`config.mk`:
```
export PLATFORM = asap7
export DESIGN_NAME = ext_trigger_conditioner
export DESIGN_NICKNAME = d
export VERILOG_FILES = /design/src/rtl/ext_trig_pkg.sv /design/src/rtl/ext_trig_sync.sv /design/src/rtl/ext_trigger_conditioner.sv
export SDC_FILE = /design/constraint.sdc
export NUM_CORES = 1
export LEC_CHECK = 0
export BUFFER_PORTS_ARGS = -buffer_cell BUFx2_ASAP7_75t_R
export CAP_MARGIN = 10
export CELL_PAD_IN_SITES_DETAIL_PLACEMENT = 1
export CELL_PAD_IN_SITES_GLOBAL_PLACEMENT = 2
export CORE_UTILIZATION = 39
export CORNER = BC
export CTS_CLUSTER_DIAMETER = 10
export CTS_CLUSTER_SIZE = 40
export DETAILED_ROUTE_END_ITERATION = 6
export PLACE_DENSITY_LB_ADDON = 0.05
export SYNTH_ARGS = -nofsm -noshare
export SYNTH_HDL_FRONTEND = slang
export SYNTH_HIERARCHICAL = 1
export SYNTH_MINIMUM_KEEP_SIZE = 0
export SYNTH_SLANG_ARGS = --single-unit
```
`constraint.sdc`:
```
# times in ps, capacitances in fF
create_clock -name ttc_clk -period 240 [get_ports ttc_clk]
set_input_delay 24 -clock ttc_clk [delete_from_list [all_inputs] [get_ports ttc_clk]]
set_output_delay 24 -clock ttc_clk [all_outputs]
set_load 0.5 [all_outputs]
```
`src/rtl/ext_trig_pkg.sv`:
```
// ---------------------------------------------------------------------------
// ext_trig_pkg
// Shared definitions for the front-panel trigger conditioner:
//   - one-hot state indices and the state enum built from them
//   - statistics counter width and saturation value
//   - sat_inc(): saturating increment for the statistics counters
// ---------------------------------------------------------------------------
package ext_trig_pkg;

   localparam int ST_IDLE    = 0;
   localparam int ST_QUALIFY = 1;
   localparam int ST_ACTIVE  = 2;
   localparam int ST_HOLDOFF = 3;
   localparam int NUM_ST     = 4;

   localparam int                CNT_W   = 16;
   localparam logic [CNT_W-1:0]  CNT_SAT = 16'hFFFF;

   typedef enum logic [NUM_ST-1:0] {
      IDLE    = NUM_ST'(1 << ST_IDLE),
      QUALIFY = NUM_ST'(1 << ST_QUALIFY),
      ACTIVE  = NUM_ST'(1 << ST_ACTIVE),
      HOLDOFF = NUM_ST'(1 << ST_HOLDOFF)
   } trig_state_e;

   // Statistics counters stick at full scale instead of wrapping.
   function automatic logic [CNT_W-1:0] sat_inc(input logic [CNT_W-1:0] v);
      return (v == CNT_SAT) ? v : v + 1'b1;
   endfunction

endpackage

```
`src/rtl/ext_trig_sync.sv`:
```
// ---------------------------------------------------------------------------
// ext_trig_sync
// Brings the asynchronous front-panel trigger into the ttc_clk domain through
// a SYNC_STAGES-deep flop chain and flags its rising edge.
//
// Ports:
//   ttc_clk    in   40 MHz TTC clock
//   reset40_n  in   asynchronous active-low reset (chain and delay flop clear)
//   trig_in    in   raw trigger, asynchronous to ttc_clk
//   trig_s     out  synchronised trigger (last chain stage)
//   trig_s_d   out  trig_s delayed one cycle
//   rise       out  trig_s & ~trig_s_d
// ---------------------------------------------------------------------------
module ext_trig_sync #(
   parameter int SYNC_STAGES = 2
) (
   input  logic ttc_clk,
   input  logic reset40_n,
   input  logic trig_in,
   output logic trig_s,
   output logic trig_s_d,
   output logic rise
);

   logic [SYNC_STAGES-1:0] sync_q;

   always_ff @(posedge ttc_clk or negedge reset40_n) begin
      if (!reset40_n) begin
         sync_q   <= '0;
         trig_s_d <= 1'b0;
      end else begin
         sync_q   <= {sync_q[SYNC_STAGES-2:0], trig_in};
         trig_s_d <= sync_q[SYNC_STAGES-1];
      end
   end

   assign trig_s = sync_q[SYNC_STAGES-1];
   assign rise   = trig_s & ~trig_s_d;

endmodule

```
`src/rtl/ext_trigger_conditioner.sv`:
```
// ---------------------------------------------------------------------------
// ext_trigger_conditioner
// Conditions the raw front-panel trigger: synchronises it into the TTC domain,
// rejects pulses shorter than FILTER_CYCLES synchronised samples, enforces a
// programmable dead time after each accepted trigger and keeps reject/glitch
// statistics.
//
// Parameters:
//   SYNC_STAGES    synchroniser depth (>= 2)
//   FILTER_CYCLES  consecutive high samples needed to accept (>= 1)
//   HOLDOFF_W      width of holdoff_cycles / holdoff counter
//
// Ports:
//   ttc_clk         in   40 MHz TTC clock
//   reset40_n       in   asynchronous active-low reset
//   trig_in         in   raw trigger, asynchronous
//   enable          in   allow new triggers to start
//   holdoff_cycles  in   dead time after release, in ttc_clk ticks
//   trig_level      out  conditioned level for the raw trigger counter
//   trig_pulse      out  one-cycle strobe per accepted trigger
//   busy            out  qualifying, active or in holdoff
//   rejected_count  out  rises seen during holdoff (saturating)
//   glitch_count    out  aborted qualifications (saturating)
//
// Optional build macro EXT_TRIG_TIMESTAMP_EN adds:
//   rst_trigger_timestamp in   clears the tick counter and trig_timestamp
//   trig_timestamp        out  tick of the first qualified sample
//   timestamp_valid       out  strobes with trig_pulse
// ---------------------------------------------------------------------------
module ext_trigger_conditioner
   import ext_trig_pkg::*;
#(
   parameter int SYNC_STAGES   = 2,
   parameter int FILTER_CYCLES = 3,
   parameter int HOLDOFF_W     = 16
) (
   input  logic                 ttc_clk,
   input  logic                 reset40_n,
   input  logic                 trig_in,
   input  logic                 enable,
   input  logic [HOLDOFF_W-1:0] holdoff_cycles,
`ifdef EXT_TRIG_TIMESTAMP_EN
   input  logic                 rst_trigger_timestamp,
   output logic [31:0]          trig_timestamp,
   output logic                 timestamp_valid,
`endif
   output logic                 trig_level,
   output logic                 trig_pulse,
   output logic                 busy,
   output logic [CNT_W-1:0]     rejected_count,
   output logic [CNT_W-1:0]     glitch_count
);

   localparam int FILT_W = $clog2(FILTER_CYCLES + 1);

   logic trig_s, trig_s_d, rise;

   ext_trig_sync #(.SYNC_STAGES(SYNC_STAGES)) u_sync (
      .ttc_clk   (ttc_clk),
      .reset40_n (reset40_n),
      .trig_in   (trig_in),
      .trig_s    (trig_s),
      .trig_s_d  (trig_s_d),
      .rise      (rise)
   );

   trig_state_e          state_q, state_d;
   logic [FILT_W-1:0]    filt_q, filt_d;
   logic [HOLDOFF_W-1:0] hold_q, hold_d;
   logic                 level_q, level_d;
   logic                 pulse_q, pulse_d;
   logic [CNT_W-1:0]     rej_q, rej_d;
   logic [CNT_W-1:0]     glitch_q, glitch_d;
   logic                 accept;

   // A new trigger starts only on an edge; a level already high when the
   // block becomes idle or enabled never starts one.
   assign accept = (state_q == IDLE) && rise && enable;

   always_ff @(posedge ttc_clk or negedge reset40_n) begin
      if (!reset40_n) begin
         state_q  <= IDLE;
         filt_q   <= '0;
         hold_q   <= '0;
         level_q  <= 1'b0;
         pulse_q  <= 1'b0;
         rej_q    <= '0;
         glitch_q <= '0;
      end else begin
         state_q  <= state_d;
         filt_q   <= filt_d;
         hold_q   <= hold_d;
         level_q  <= level_d;
         pulse_q  <= pulse_d;
         rej_q    <= rej_d;
         glitch_q <= glitch_d;
      end
   end

   always_comb begin
      state_d  = state_q;
      filt_d   = filt_q;
      hold_d   = hold_q;
      level_d  = 1'b0;
      pulse_d  = 1'b0;
      rej_d    = rej_q;
      glitch_d = glitch_q;
      unique case (state_q)
         IDLE: begin
            if (accept) begin
               filt_d = FILT_W'(1);
               if (FILTER_CYCLES == 1) begin
                  state_d = ACTIVE;
                  level_d = 1'b1;
                  pulse_d = 1'b1;
               end else begin
                  state_d = QUALIFY;
               end
            end
         end
         QUALIFY: begin
            if (!trig_s) begin
               state_d  = IDLE;
               glitch_d = sat_inc(glitch_q);
            end else if (filt_q == FILT_W'(FILTER_CYCLES - 1)) begin
               state_d = ACTIVE;
               filt_d  = filt_q + 1'b1;
               level_d = 1'b1;
               pulse_d = 1'b1;
            end else begin
               filt_d = filt_q + 1'b1;
            end
         end
         ACTIVE: begin
            // level falls the cycle after trig_s falls
            if (trig_s) begin
               level_d = 1'b1;
            end else if (holdoff_cycles == '0) begin
               state_d = IDLE;
            end else begin
               state_d = HOLDOFF;
               hold_d  = holdoff_cycles;
            end
         end
         HOLDOFF: begin
            if (rise) rej_d = sat_inc(rej_q);
            // hold_q is loaded non-zero, so the count ends on 1
            if (hold_q == HOLDOFF_W'(1)) state_d = IDLE;
            hold_d = hold_q - 1'b1;
         end
         default: state_d = IDLE;
      endcase
   end

   assign trig_level     = level_q;
   assign trig_pulse     = pulse_q;
   assign busy           = (state_q != IDLE);
   assign rejected_count = rej_q;
   assign glitch_count   = glitch_q;

`ifdef EXT_TRIG_TIMESTAMP_EN
   logic [31:0] tick_q;
   logic [31:0] cap_q;

   // cap_q holds the tick of the first high sample while qualifying; with a
   // single-sample filter the trigger is accepted in that same cycle and the
   // live tick is used directly.
   always_ff @(posedge ttc_clk or negedge reset40_n) begin
      if (!reset40_n) begin
         tick_q          <= '0;
         cap_q           <= '0;
         trig_timestamp  <= '0;
         timestamp_valid <= 1'b0;
      end else begin
         tick_q          <= rst_trigger_timestamp ? 32'd0 : tick_q + 32'd1;
         timestamp_valid <= pulse_d;
         if (accept) cap_q <= tick_q;
         if (rst_trigger_timestamp)
            trig_timestamp <= '0;
         else if (pulse_d)
            trig_timestamp <= (state_q == IDLE) ? tick_q : cap_q;
      end
   end
`endif

endmodule

```
Word level (Yosys, flattened, before mapping)

Index checks and enable logic that the tools add are counted.

$add $sub $neg: 4
Equal/unequal tests: 15
Mux-type cells: 18
Bitwise gates (word level): 5
Reductions and logical operators: 10

Operators by type and width:

| cell                                                                     | count |
|---|---|
| 16-bit by 1-bit adder with 16-bit output (second input constant)         | 2 |
| 16-bit equality test (second input constant)                             | 2 |
| 16-bit two-way mux                                                       | 2 |
| 16-bit one-hot mux with 2 select lines                                   | 1 |
| 4-bit two-way mux                                                        | 6 |
| 16-bit by 1-bit equality test with 1-bit output (second input constant)  | 1 |
| 16-bit logical NOT                                                       | 1 |
| 4-bit one-hot mux with 4 select lines                                    | 1 |
| 16-bit by 1-bit subtractor with 16-bit output (second input constant)    | 1 |
| 3-bit AND reduction                                                      | 4 |
| 2-bit inequality test (second input constant)                            | 4 |
| 4-bit by 1-bit equality test with 1-bit output (second input constant)   | 1 |
| 4-bit by 2-bit equality test with 1-bit output (second input constant)   | 1 |
| 4-bit by 3-bit equality test with 1-bit output (second input constant)   | 1 |
| 4-bit equality test (second input constant)                              | 1 |
| 1-bit two-way mux                                                        | 4 |
| 2-bit two-way mux                                                        | 2 |
| 4-bit by 1-bit inequality test with 1-bit output (second input constant) | 1 |
| 1-bit NOT                                                                | 4 |
| 2-bit one-hot mux with 2 select lines                                    | 1 |
| 4-bit AND reduction                                                      | 1 |
| 2-bit nonzero test                                                       | 2 |
| 3-bit inequality test (second input constant)                            | 1 |
| 2-bit by 1-bit adder with 2-bit output (second input constant)           | 1 |
| other kinds (5)                                                          | 6 |

Bits in registers: 59
Input port bits: 20
Output and inout port bits: 35

Logic depth before layout (Yosys ltp)

Gate-level depths: netlist of the first run.

Word-level depth: 6
Mapped depth: 8
Gate-level depth less buffers: 7

Modules after synthesis

Netlist of the first run, hierarchy kept.

By module, submodules not included:

| module                  | instances | cells each | area each (sq um) |
|---|---|---|---|
| ext_trigger_conditioner | 1         | 343        | 48.508 |
| ext_trig_sync           | 1         | 8          | 1.502 |

Least setup slack after synthesis of the first run

Ideal clock, no wire load.

Path type: reg2reg
Start point: reg u_sync.sync_q[1]
End point: reg rej_q[11], in the netlist rejected_count[11]
Library setup time: 15.2 ps
Arrival time: 205.0 ps
Required time: 224.8 ps
Slack: 19.8 ps
Stages on the path, launching flop included: 9
Buffers on the path: 1
Cell sequence: DFFASRHQNx1 > INVx4 > AND2x4 > INVx1 > OR4x1 > OR5x1 > BUFx3 > OR5x1 > XNOR2x1

Word-level cells in the longest chain between the ends: 2

RTL lines:

| what                                 | RTL line                      | RTL |
|---|---|---|
| from (decl)                          | ext_trig_sync.sv:25           | `logic [SYNC_STAGES-1:0] sync_q;` |
| from (signal assigned)               | ext_trig_sync.sv:32           | `sync_q <= {sync_q[SYNC_STAGES-2:0], trig_in};` |
| 1-bit AND                            | ext_trig_sync.sv:38           | `assign rise = trig_s & ~trig_s_d;` |
| net rise                             | ext_trigger_conditioner.sv:56 | `logic trig_s, trig_s_d, rise;` |
| 3-bit AND reduction (no source line) | --                            |  |
| to (signal assigned)                 | ext_trigger_conditioner.sv:95 | `rej_q <= rej_d;` |
| to (decl)                            | ext_trigger_conditioner.sv:72 | `logic [CNT_W-1:0] rej_q, rej_d;` |

The timed path passes the listed nets, and every way through them passes these cells.
A chain may end at the register's enable or synchronous reset.

Worst setup path after layout of the first run

Same ends and word-level chain as after synthesis.

==> run_results.csv, run 1 <==
group,metric,value,unit
worst_setup_path,worstPathRequired,272,ps
clock_network,cts_resized,0,
worst_setup_path,crit_path_end_kind,"register",
global_routing,use_m2,0.1765,
clock_network,clock_latency,47,ps
pwr,p_total,1050,uW
worst_setup_path,crit_type,"register to register",
timing,fin_crit_sh,0.9487,
layout,finish.instance_area,61.27,um2
timing,rsz0062_at_grt,"false",
run_status,outcome,"completed",
pwr,swShare,0.3345,
global_routing,gr-usage-m3,0.1417,
place,globalplace.congestion,0.5191,
drt,drt-pass1-iter-count,4,
clock_network,clock_path_buffers,2,
pwr,internal-power,698.4,uW
pwr,seqPwrFrac,0.411,
layout,antennaDiodeCount,0,
timing,fin_crit,227.7,ps
global_routing,grt_busiest_layer,"M2",
worst_hold_path,hp-class,"input pin to asynchronous set/reset pin",
worst_setup_path,r2r_start,"u_sync/sync_q[1]",
worst_setup_path,path_cells,"INVx4 -> AND2x4 -> INVx1 -> OR4x1 -> OR5x1 -> OR5x1 -> XNOR2x1",
place,place_area,58.68,um2
floorplanning,core-area,124.9,um2
floorplanning,rows,41,
worst_setup_path,regToRegEndpoint,"rejected_count[11]",
clock_network,cts_tree,"built",
yosys,yosys_warnings,33,
floorplanning,initial_core_util,0.3999,
worst_setup_path,path_buf_inv,2,
worst_setup_path,reg2reg_depth,7,
global_routing,grt_max_degree,32,
clock_network,htree_num_levels,3,
worst_setup_path,cp.depth,7,
global_routing,grt_first_pass_wirelength,1736,um
yosys,synth_area_per_cell,0.1428,um2
place,place_ws,15.00,ps
layout,final_common_cell,"BUFx2",
layout,areaGrowthSynthToFinish,22.61,%
clock_network,cts_buffers,9,
floorplanning,floorplan.die.height,13.32,um
timing,finClkSkew,2.695,ps
pwr,p_per_area,17130,mW/mm2
place,dp_hpwl,767.9,um
pwr,power_switching,351.1,uW
drt,routed_via_density,6.509,
timing,slew_violations,0,
worst_setup_path,crit_start,"u_sync/sync_q[1]",
pwr,leakage,0.03153,uW
floorplanning,fp.dieW,13.32,um
clock_network,cts-root-buf,"BUFx4",
timing,worst_slew_pin_slew,113.6,ps
drt,wl_per_cell,1.830,um
worst_setup_path,cp.arrival,260,ps
worst_setup_path,cp_max_fo,8,
drt,wl,1032,um
worst_setup_path,rrSetupSlack,12,ps
clock_network,cts_setup_buffers,0,
layout,drive_gt1_frac,0.2988,
worst_setup_path,cp-endpoint,"rejected_count[11]",
worst_setup_path,slowest_stage,"OR5x1",
place,port_buffers,54,
drt,drt_iter0_markers,110,
global_routing,grt_util_m4,0.03468,
yosys,netlist_area,49.97,um2
drt,postRouteAntennaNets,0,
timing,worst_slack,12.32,ps
floorplanning,dieArea,177.4,um2
layout,final_cell_mix,"BUFx2, INVx1, DFFASRHQNx1, TIEHIx1, AO21x1",
worst_setup_path,crit_family,"simple AND/OR/NAND/NOR gates",
clock_network,clk_pin_slew,15,ps
timing,hold_viol,0,
job,maxCapViolCount,0,
worst_setup_path,slowest_delay,50,ps
drt,drc,0,
worst_setup_path,worstSetupStartpointType,"register",
global_routing,grtUsageTotal,0.07610,
timing,slew_headroom,0.6450,
floorplanning,ios,55,
global_routing,gr-total-overflow,0,
clock_network,cts.sinks,59,
pwr,combPwrFrac,0.270,
timing,setup_tns,0,ps
pwr,clkPwrFrac,0.320,
worst_setup_path,crit_top_cell,"OR5x1",
pwr,ir_drop,0.006871,V
clock_network,cts_hold_buf,7,
drt,vias,3671,
global_routing,grt_pass1_vias,3607,
layout,nNetsFinal,497,
timing,setup_viol,0,
timing,fmax,4.392,GHz
yosys,syn_inst,350,
==> power by group through the flow <==
| stage | combinational, uW | clock (uW) | sequential [uW] |
|---|---|---|---|
| global placement | 279 | 0 | 437 |
| detailed placement | 282 | 0 | 437 |
| global route | 301 | 355 | 438 |
| CTS | 285 | 340 | 431 |
| finish | 283 | 336 | 431 |
| floorplan | 252 | 0 | 414 |
==> layer usage <==
metal / vias to the layer above / wire (um)
M5: 0 / 38
M4: 37 / 83
M3: 182 / 485
M7: - / 0
M6: 0 / 0
M1: 1404 / -
M2: 2048 / 425
==> how the worst min path moves through the flow <==
stage | from | end | slack, ps | cells after the start
2_1_floorplan | reset40_n | state_q[0] | -2 | 0
5_1_grt | reset40_n | glitch_count[9] | 0.07 | 2
3_5_place_dp | trig_in | u_sync/sync_q[0] | 26 | 1
4_1_cts | holdoff_cycles[12] | hold_q[12] | 1 | 4
3_3_place_gp | trig_in | u_sync/sync_q[0] | 26 | 1
6_report | reset40_n | glitch_count[9] | 1 | 2
==> through the flow <==
| stage | util | instances | hold slack, ps |
|---|---|---|---|
| after floorplan | - | 407 | -1.792 |
| after global placement | 0.4697 | 540 | 25.90 |
| after detailed placement | 0.4697 | 540 | 25.83 |
| after CTS | 0.4898 | 563 | 1.098 |
| after global routing | 0.4904 | 564 | 0.07371 |
| final | 0.4904 | 564 | 1.227 |
==> final cells by class <==
type                            count  area (um2)
Timing Repair Buffer               74       5.745
Tap cell                           82       2.391
Tie cell                           59       2.581
Fill cell                         857       63.67
Multi-Input combinational cell    212       23.43
Sequential cell                    59       22.37
Inverter                           62       2.756
Clock buffer                       16       1.997
==> registers in the layout (all words and copies together), names as in the netlist <==
name / flops
trig_level: 1
hold_q: 16
trig_pulse: 1
filt_q: 2
u_sync/sync_q: 2
glitch_count: 16
state_q: 4
u_sync/trig_s_d: 1
rejected_count: 16
==> worst register-to-register path, stage by stage, from the launching register on <==
cell and delay [ps]:
DFFASRHQNx1 48, INVx4 13, AND2x4 17, INVx1 5
OR4x1 28, OR5x1 50, OR5x1 42, XNOR2x1 10
Note: power is estimated with default switching activity, not from simulation.
==> run 2, diff against run 1 <==
- ABC_AREA: not set -> 1
- MAX_ROUTING_LAYER: not set -> M5
==> run 2 against run 1 <==
  * Synthesized cell count rose by 35%
  * Total power rose by 0.50%
  * First-iteration DRC count fell by 10%
  * Register-to-register slack improved by 15 ps
  * Count of clock-buffer cells in the layout did not move
  * Fmax rose by 6.9%
  * Largest cell class unchanged
  * Largest power group unchanged
  * Highest routed layer unchanged
==> run_results.csv, run 2 <==
group,metric,value,unit
run_status,outcome,"completed",
global_routing,grt_first_pass_wirelength,2011,um
worst_setup_path,crit_family,"simple AND/OR/NAND/NOR gates",
worst_setup_path,cp_max_fo,7,
drt,drc,0,
global_routing,grtUsageTotal,0.09895,
clock_network,cts-root-buf,"BUFx4",
yosys,synth_top_area_share,0.3637,
worst_setup_path,slowest_delay,59,ps
worst_setup_path,worstSetupStartpointType,"register",
floorplanning,rows,46,
timing,slew_violations,0,
floorplanning,fp.dieW,14.56,um
yosys,yosys_warnings,33,
place,port_buffers,54,
timing,fmax,4.695,GHz
clock_network,cts.sinks,59,
timing,rsz0062_at_grt,"false",
worst_setup_path,crit_type,"register to register",
layout,final_cell_mix,"NAND2x1, INVx1, BUFx2",
worst_setup_path,cp.arrival,245,ps
layout,areaGrowthSynthToFinish,19.11,%
yosys,netlist_area,61.50,um2
timing,finClkSkew,3.129,ps
worst_setup_path,worstPathRequired,272,ps
place,globalplace.congestion,0.5790,
timing,holdWs,2.488,ps
timing,fin_crit_sh,0.8874,
floorplanning,dieArea,211.9,um2
global_routing,grt_max_degree,42,
worst_setup_path,crit_top_cell,"NOR2x2",
timing,worst_slew_pin_slew,94.76,ps
floorplanning,ios,55,
drt,wl_per_cell,1.793,um
yosys,synth_area_leaders,"DFFASRHQNx1, NAND2x1, NOR2x1, OAI21x1, XOR2x2",
global_routing,gr-total-overflow,0,
worst_setup_path,slowest_stage,"DFFASRHQNx1",
timing,fin_crit,213.0,ps
pwr,p_per_area,14400,mW/mm2
place,dp_hpwl,961.8,um
yosys,synth_most_common_cell,"NAND2x1",
yosys,synthArstFlopShare,1.000,
timing,slew_headroom,0.7039,
clock_network,clock_latency,47,ps
worst_setup_path,path_buf_inv,1,
global_routing,grt_pass1_vias,4160,
yosys,ys_seq_area_frac,0.3637,
drt,postRouteAntennaNets,0,
drt,drt-pass1-iter-count,3,
worst_setup_path,path_cells,"NOR2x2 -> NAND3x1 -> NOR2x2 -> INVx1 -> OAI21x1 -> NOR2x2 -> NAND2x1 -> NAND2x1",
layout,drive_gt1_frac,0.2682,
yosys,synth_cell_types,34,
timing,hold_viol,0,
yosys,synth_seq_cells,59,
clock_network,cts_tree,"built",
timing,setup_tns,0,ps
drt,drt_iter0_markers,99,
floorplanning,core-area,155.6,um2
layout,nNetsFinal,619,
clock_network,cts_buffers,9,
clock_network,cts_resized,0,
clock_network,clk_pin_slew,16,ps
floorplanning,floorplan.die.height,14.56,um
pwr,p_total,1055,uW
drt,vias,4128,
yosys,syn_inst,471,
drt,wl,1248,um
layout,num-fill-cells,1100,
worst_hold_path,hp-class,"input pin to register",
layout,antennaDiodeCount,0,
layout,final_common_cell,"NAND2x1",
yosys,synth_area_per_cell,0.1306,um2
drt,routed_via_density,5.931,
pwr,leakage,0.03816,uW
floorplanning,initial_core_util,0.3952,
pwr,ir_drop,0.003997,V
yosys,synth_common_cells,"NAND2x1, INVx1, NOR2x1",
worst_setup_path,crit_path_end_kind,"register",
clock_network,clock_path_buffers,2,
yosys,ys.flop_type,"DFFASRHQNx1",
clock_network,htree_num_levels,3,
job,maxCapViolCount,0,
timing,setup_viol,0,
yosys,yosys.area.top_type,"DFFASRHQNx1",
## run 2: cell types whose count changed in the layout (fill, tap and decap cells not counted), moves of 17 or more
cell and delta:
XOR2x2 +26, AOI21x1 +17, NOR2x1 +51, AO21x1 -19, OAI21x1 +25, XNOR2x2 -17, NAND2x1 +91
## run 2: per-layer routing
layer | up-vias | wire length (um) | GRT usage
M6 | 0 | 0 | -
M5 | 0 | 47 | 0.03171
M3 | 113 | 620 | 0.1519
M2 | 2325 | 537 | 0.1724
M1 | 1644 | - | -
M4 | 46 | 43 | 0.01465
M7 | - | 0 | -
## run 2: kinds of logic after synthesis
family / count (synthesis) / share of synthesized area
AOI/OAI and AO/OA: 78 / 0.1430
xor gates and xnor gates: 29 / 0.07610
buffers and inverters: 82 / 0.06828
DFF: 59 / 0.3637
other: 2 / 0.001422
and+or+nand+nor: 221 / 0.3476
## run 2: cell type report
| cell class | instances | area [um2] | area share |
|---|---|---|---|
| repair buffers | 70 | 5.468 | 0.07464 |
| inverters | 72 | 3.310 | 0.04518 |
| flip-flops and latches | 59 | 22.37 | 0.3053 |
| well taps | 92 | 2.683 | 0.03662 |
| clock buffers | 16 | 1.997 | 0.02727 |
| tie cells | 59 | 2.581 | 0.03523 |
| multi-input cells | 328 | 34.85 | 0.4757 |
## run 2: tightest hold or removal path: cells and delay by family
kind	cells	cell delay (ps)
simple gates	1	7
buf+inv	1	12
compound gates	2	18
## run 2: path summary, 6_finish.rpt
| kind | start | end | slack (ps) | depth (start not counted) |
|---|---|---|---|---|
| min in group asynchronous | reset40_n | state_q[0] | 8 | 4 |
| min | holdoff_cycles[9] | hold_q[9] | 2 | 4 |
| max | rejected_count[0] | rejected_count[3] | 27 | 8 |
| max in group asynchronous | reset40_n | glitch_count[5] | 184 | 5 |
| max reg2reg | rejected_count[0] | rejected_count[3] | 27 | 8 |
| min reg2reg | u_sync/sync_q[0] | u_sync/sync_q[1] | 32 | 1 |
## run 2: metrics by stage
step / util / cell area, um2 / setup slack (ps) / std cells
after detailed placement: 0.4546 / 70.74 / 28.77 / 673
after CTS: 0.4708 / 73.25 / 26.11 / 696
after global routing: 0.4708 / 73.25 / 18.17 / 696
after floorplan: - / 63.99 / 45.50 / 528
final: 0.4708 / 73.25 / 27.03 / 696
after global placement: 0.4546 / 70.74 / 32.27 / 673
## run 2: what timing repair did
item | CTS | global route
hold endpoints to repair | 19 | 0
setup endpoints to repair | 0 | 0
setup buffers | 0 | 0
hold buffers | 7 | 0
## run 2: where the power goes
group | switching, uW | internal (uW) | total, uW
clock network | 140 | 202 | 342
logic | 193 | 132 | 326
registers | 64.2 | 323 | 387
==> run 3, diff against run 2 <==
- CTS_CLUSTER_DIAMETER: 10 -> 40
- REMOVE_ABC_BUFFERS: not set -> 1
==> run 3 against run 2 <==
  * Sequential share of layout area up 0.18 points
  * Die area is the same
  * Wire length shrank 1.3%
  * Register-to-register slack lost 2 ps
  * Design area shrank 0.60%
  * Non-clock buffer count shrank 1
  * Clock skew up 0.20 ps
  * Global-route usage decreased by 0.10 points
  * Count of clock-buffer cells in the layout decreased by 3
  * Combinational power decreased by 1%
  * Sequential cell count unchanged
  * Largest power group unchanged
==> run_results.csv, run 3 (synthesis results as in run 2) <==
group,metric,value,unit
run_status,outcome,"completed",
drt,routedLengthm2,530,um
timing,worst_slew_pin_slew,91.64,ps
clock_network,clock_latency,47,ps
floorplanning,floorplan.die.height,14.56,um
clock_network,cts_setup_buffers,0,
pwr,combPwrFrac,0.315,
floorplanning,dieArea,211.9,um2
place,place_inst,673,
global_routing,grtUsageTotal,0.09793,
pwr,internal-power,619.7,uW
worst_setup_path,slowest_delay,51,ps
clock_network,cts_tree,"built",
global_routing,grt_first_pass_wirelength,2026,um
worst_hold_path,hp-class,"input pin to register",
clock_network,cts.sinks,59,
pwr,power_switching,402.8,uW
pwr,clkPwrFrac,0.308,
worst_setup_path,cp_max_fo,21,
clock_network,cts_hold_buf,5,
timing,fmax,4.662,GHz
drt,routed_via_density,5.875,
worst_setup_path,cp.arrival,247,ps
floorplanning,core-area,155.6,um2
job,maxCapViolCount,0,
clock_network,htree_num_levels,3,
pwr,p_per_area,14040,mW/mm2
floorplanning,ios,55,
place,port_buffers,54,
drt,wl_per_cell,1.773,um
pwr,swShare,0.3939,
timing,hold_viol,0,
timing,fin_crit_sh,0.8938,
pwr,ir_drop,0.002725,V
drt,postRouteAntennaNets,0,
pwr,leakage,0.03749,uW
layout,final_common_cell,"NAND2x1",
floorplanning,initial_core_util,0.3952,
global_routing,grt_pass1_vias,4223,
clock_network,clk_pin_slew,17,ps
layout,num-fill-cells,1086,
worst_setup_path,worstPathRequired,273,ps
global_routing,grt_max_degree,24,
worst_setup_path,crit_type,"register to register",
layout,nNetsFinal,618,
place,globalplace.congestion,0.5781,
drt,drc,0,
place,dp_hpwl,950.2,um
layout,antennaDiodeCount,0,
clock_network,cts-root-buf,"BUFx4",
clock_network,cts_buffers,9,
timing,holdWs,1.536,ps
drt,drt_iter0_markers,78,
worst_setup_path,path_cells,"AND2x2 -> NAND3x1 -> NOR2x1 -> INVx1 -> OAI21x1 -> BUFx3 -> NOR2x1 -> AOI21x1",
worst_hold_path,worstHoldStart,"enable",
floorplanning,fp.dieW,14.56,um
layout,final_cell_mix,"NAND2x1, INVx1, NOR2x1, BUFx2",
global_routing,gr-total-overflow,0,
floorplanning,rows,46,
layout,layout.cells.non_filler,695,
drt,drt-pass1-iter-count,3,
timing,slew_violations,0,
worst_setup_path,slowest_stage,"DFFASRHQNx1",
layout,areaGrowthSynthToFinish,18.40,%
worst_setup_path,crit_start,"state_q[1]",
clock_network,cts_resized,0,
timing,finClkSkew,3.325,ps
worst_setup_path,crit_top_cell,"NOR2x1",
drt,m3WireLength,598,um
clock_network,clock_path_buffers,2,
layout,seqCellArea,22.37,um2
drt,wl_m4,59,um
layout,drive_gt1_frac,0.2670,
layout,multi_input_area,34.85,um2
worst_setup_path,r2r_start,"state_q[1]",
timing,setup_viol,0,
pwr,seqPwrFrac,0.376,
drt,wl,1232,um
timing,slew_headroom,0.7136,
worst_setup_path,crit_path_end_kind,"register",
drt,vias,4083,
timing,fin_crit,214.5,ps
worst_setup_path,worstSetupStartpointType,"register",
timing,rsz0062_at_grt,"false",
-- run 3: cell types whose count changed in the layout (fill, tap and decap cells not counted) --
cell | before | now
BUFx6f | 4 | 1
INVx3 | 1 | 3
BUFx3 | 5 | 8
BUFx2 | 63 | 61
INVx4 | 1 | 2
BUFx8 | 4 | 2
-- run 3: metal layers --
metal / vias up / global-route usage / share of wire
M7: - / - / 0
M6: 0 / - / 0
M5: 0 / 0.02897 / 0.036
M4: 40 / 0.01803 / 0.048
M3: 131 / 0.1476 / 0.49
M2: 2271 / 0.1729 / 0.43
M1: 1641 / - / -
-- run 3: path summary, 6_finish.rpt --
path	end	slack, ps	depth (start not counted)
max reg2reg	hold_q[3]	25	8
max in group asynchronous	rejected_count[14]	165	4
min in group asynchronous	hold_q[11]	11	3
min	state_q[0]	2	4
min reg2reg	u_sync/sync_q[1]	32	1
max	hold_q[3]	25	8
-- run 3: per-stage QoR --
stage / area [um2] / setup TNS [ps] / setup WS (ps) / power [uW] / util
6_report: 72.81 / 0 / 25.48 / 1023 / 0.4680
5_1_grt: 72.81 / 0 / 17.01 / 1064 / 0.4680
2_1_floorplan: 63.10 / -356.2 / -34.07 / 647.5 / -
4_1_cts: 72.74 / 0 / 26.98 / 1032 / 0.4675
3_5_place_dp: 70.57 / 0 / 30.01 / 716.8 / 0.4535
3_3_place_gp: 70.57 / 0 / 33.02 / 712.3 / 0.4535
-- run 3: area by class of cell --
type / count / area share
Clock buffer: 13 / 0.02163
Clock inverter: 3 / 0.003204
Inverter: 72 / 0.04545
Multi-Input combinational cell: 328 / 0.4786
Sequential cell: 59 / 0.3072
Tap cell: 92 / 0.03684
Tie cell: 59 / 0.03544
Timing Repair Buffer: 69 / 0.07169
-- run 3: critical path: cells and delay by family, from the launching register on --
| family | cells | cell delay (ps) |
|---|---|---|
| AND/OR/NAND/NOR | 4 | 72 |
| flip-flops | 1 | 51 |
| buffers and inverters | 2 | 50 |
| AO/OA/AOI/OAI | 2 | 19 |
-- run 3: power by group through the flow --
stage	registers, uW	clock network, uW	logic, uW
after floorplan	386	0	261
after CTS	386	319	326
final	385	315	322
after global placement	392	0	320
after detailed placement	393	0	323
after global routing	389	333	342
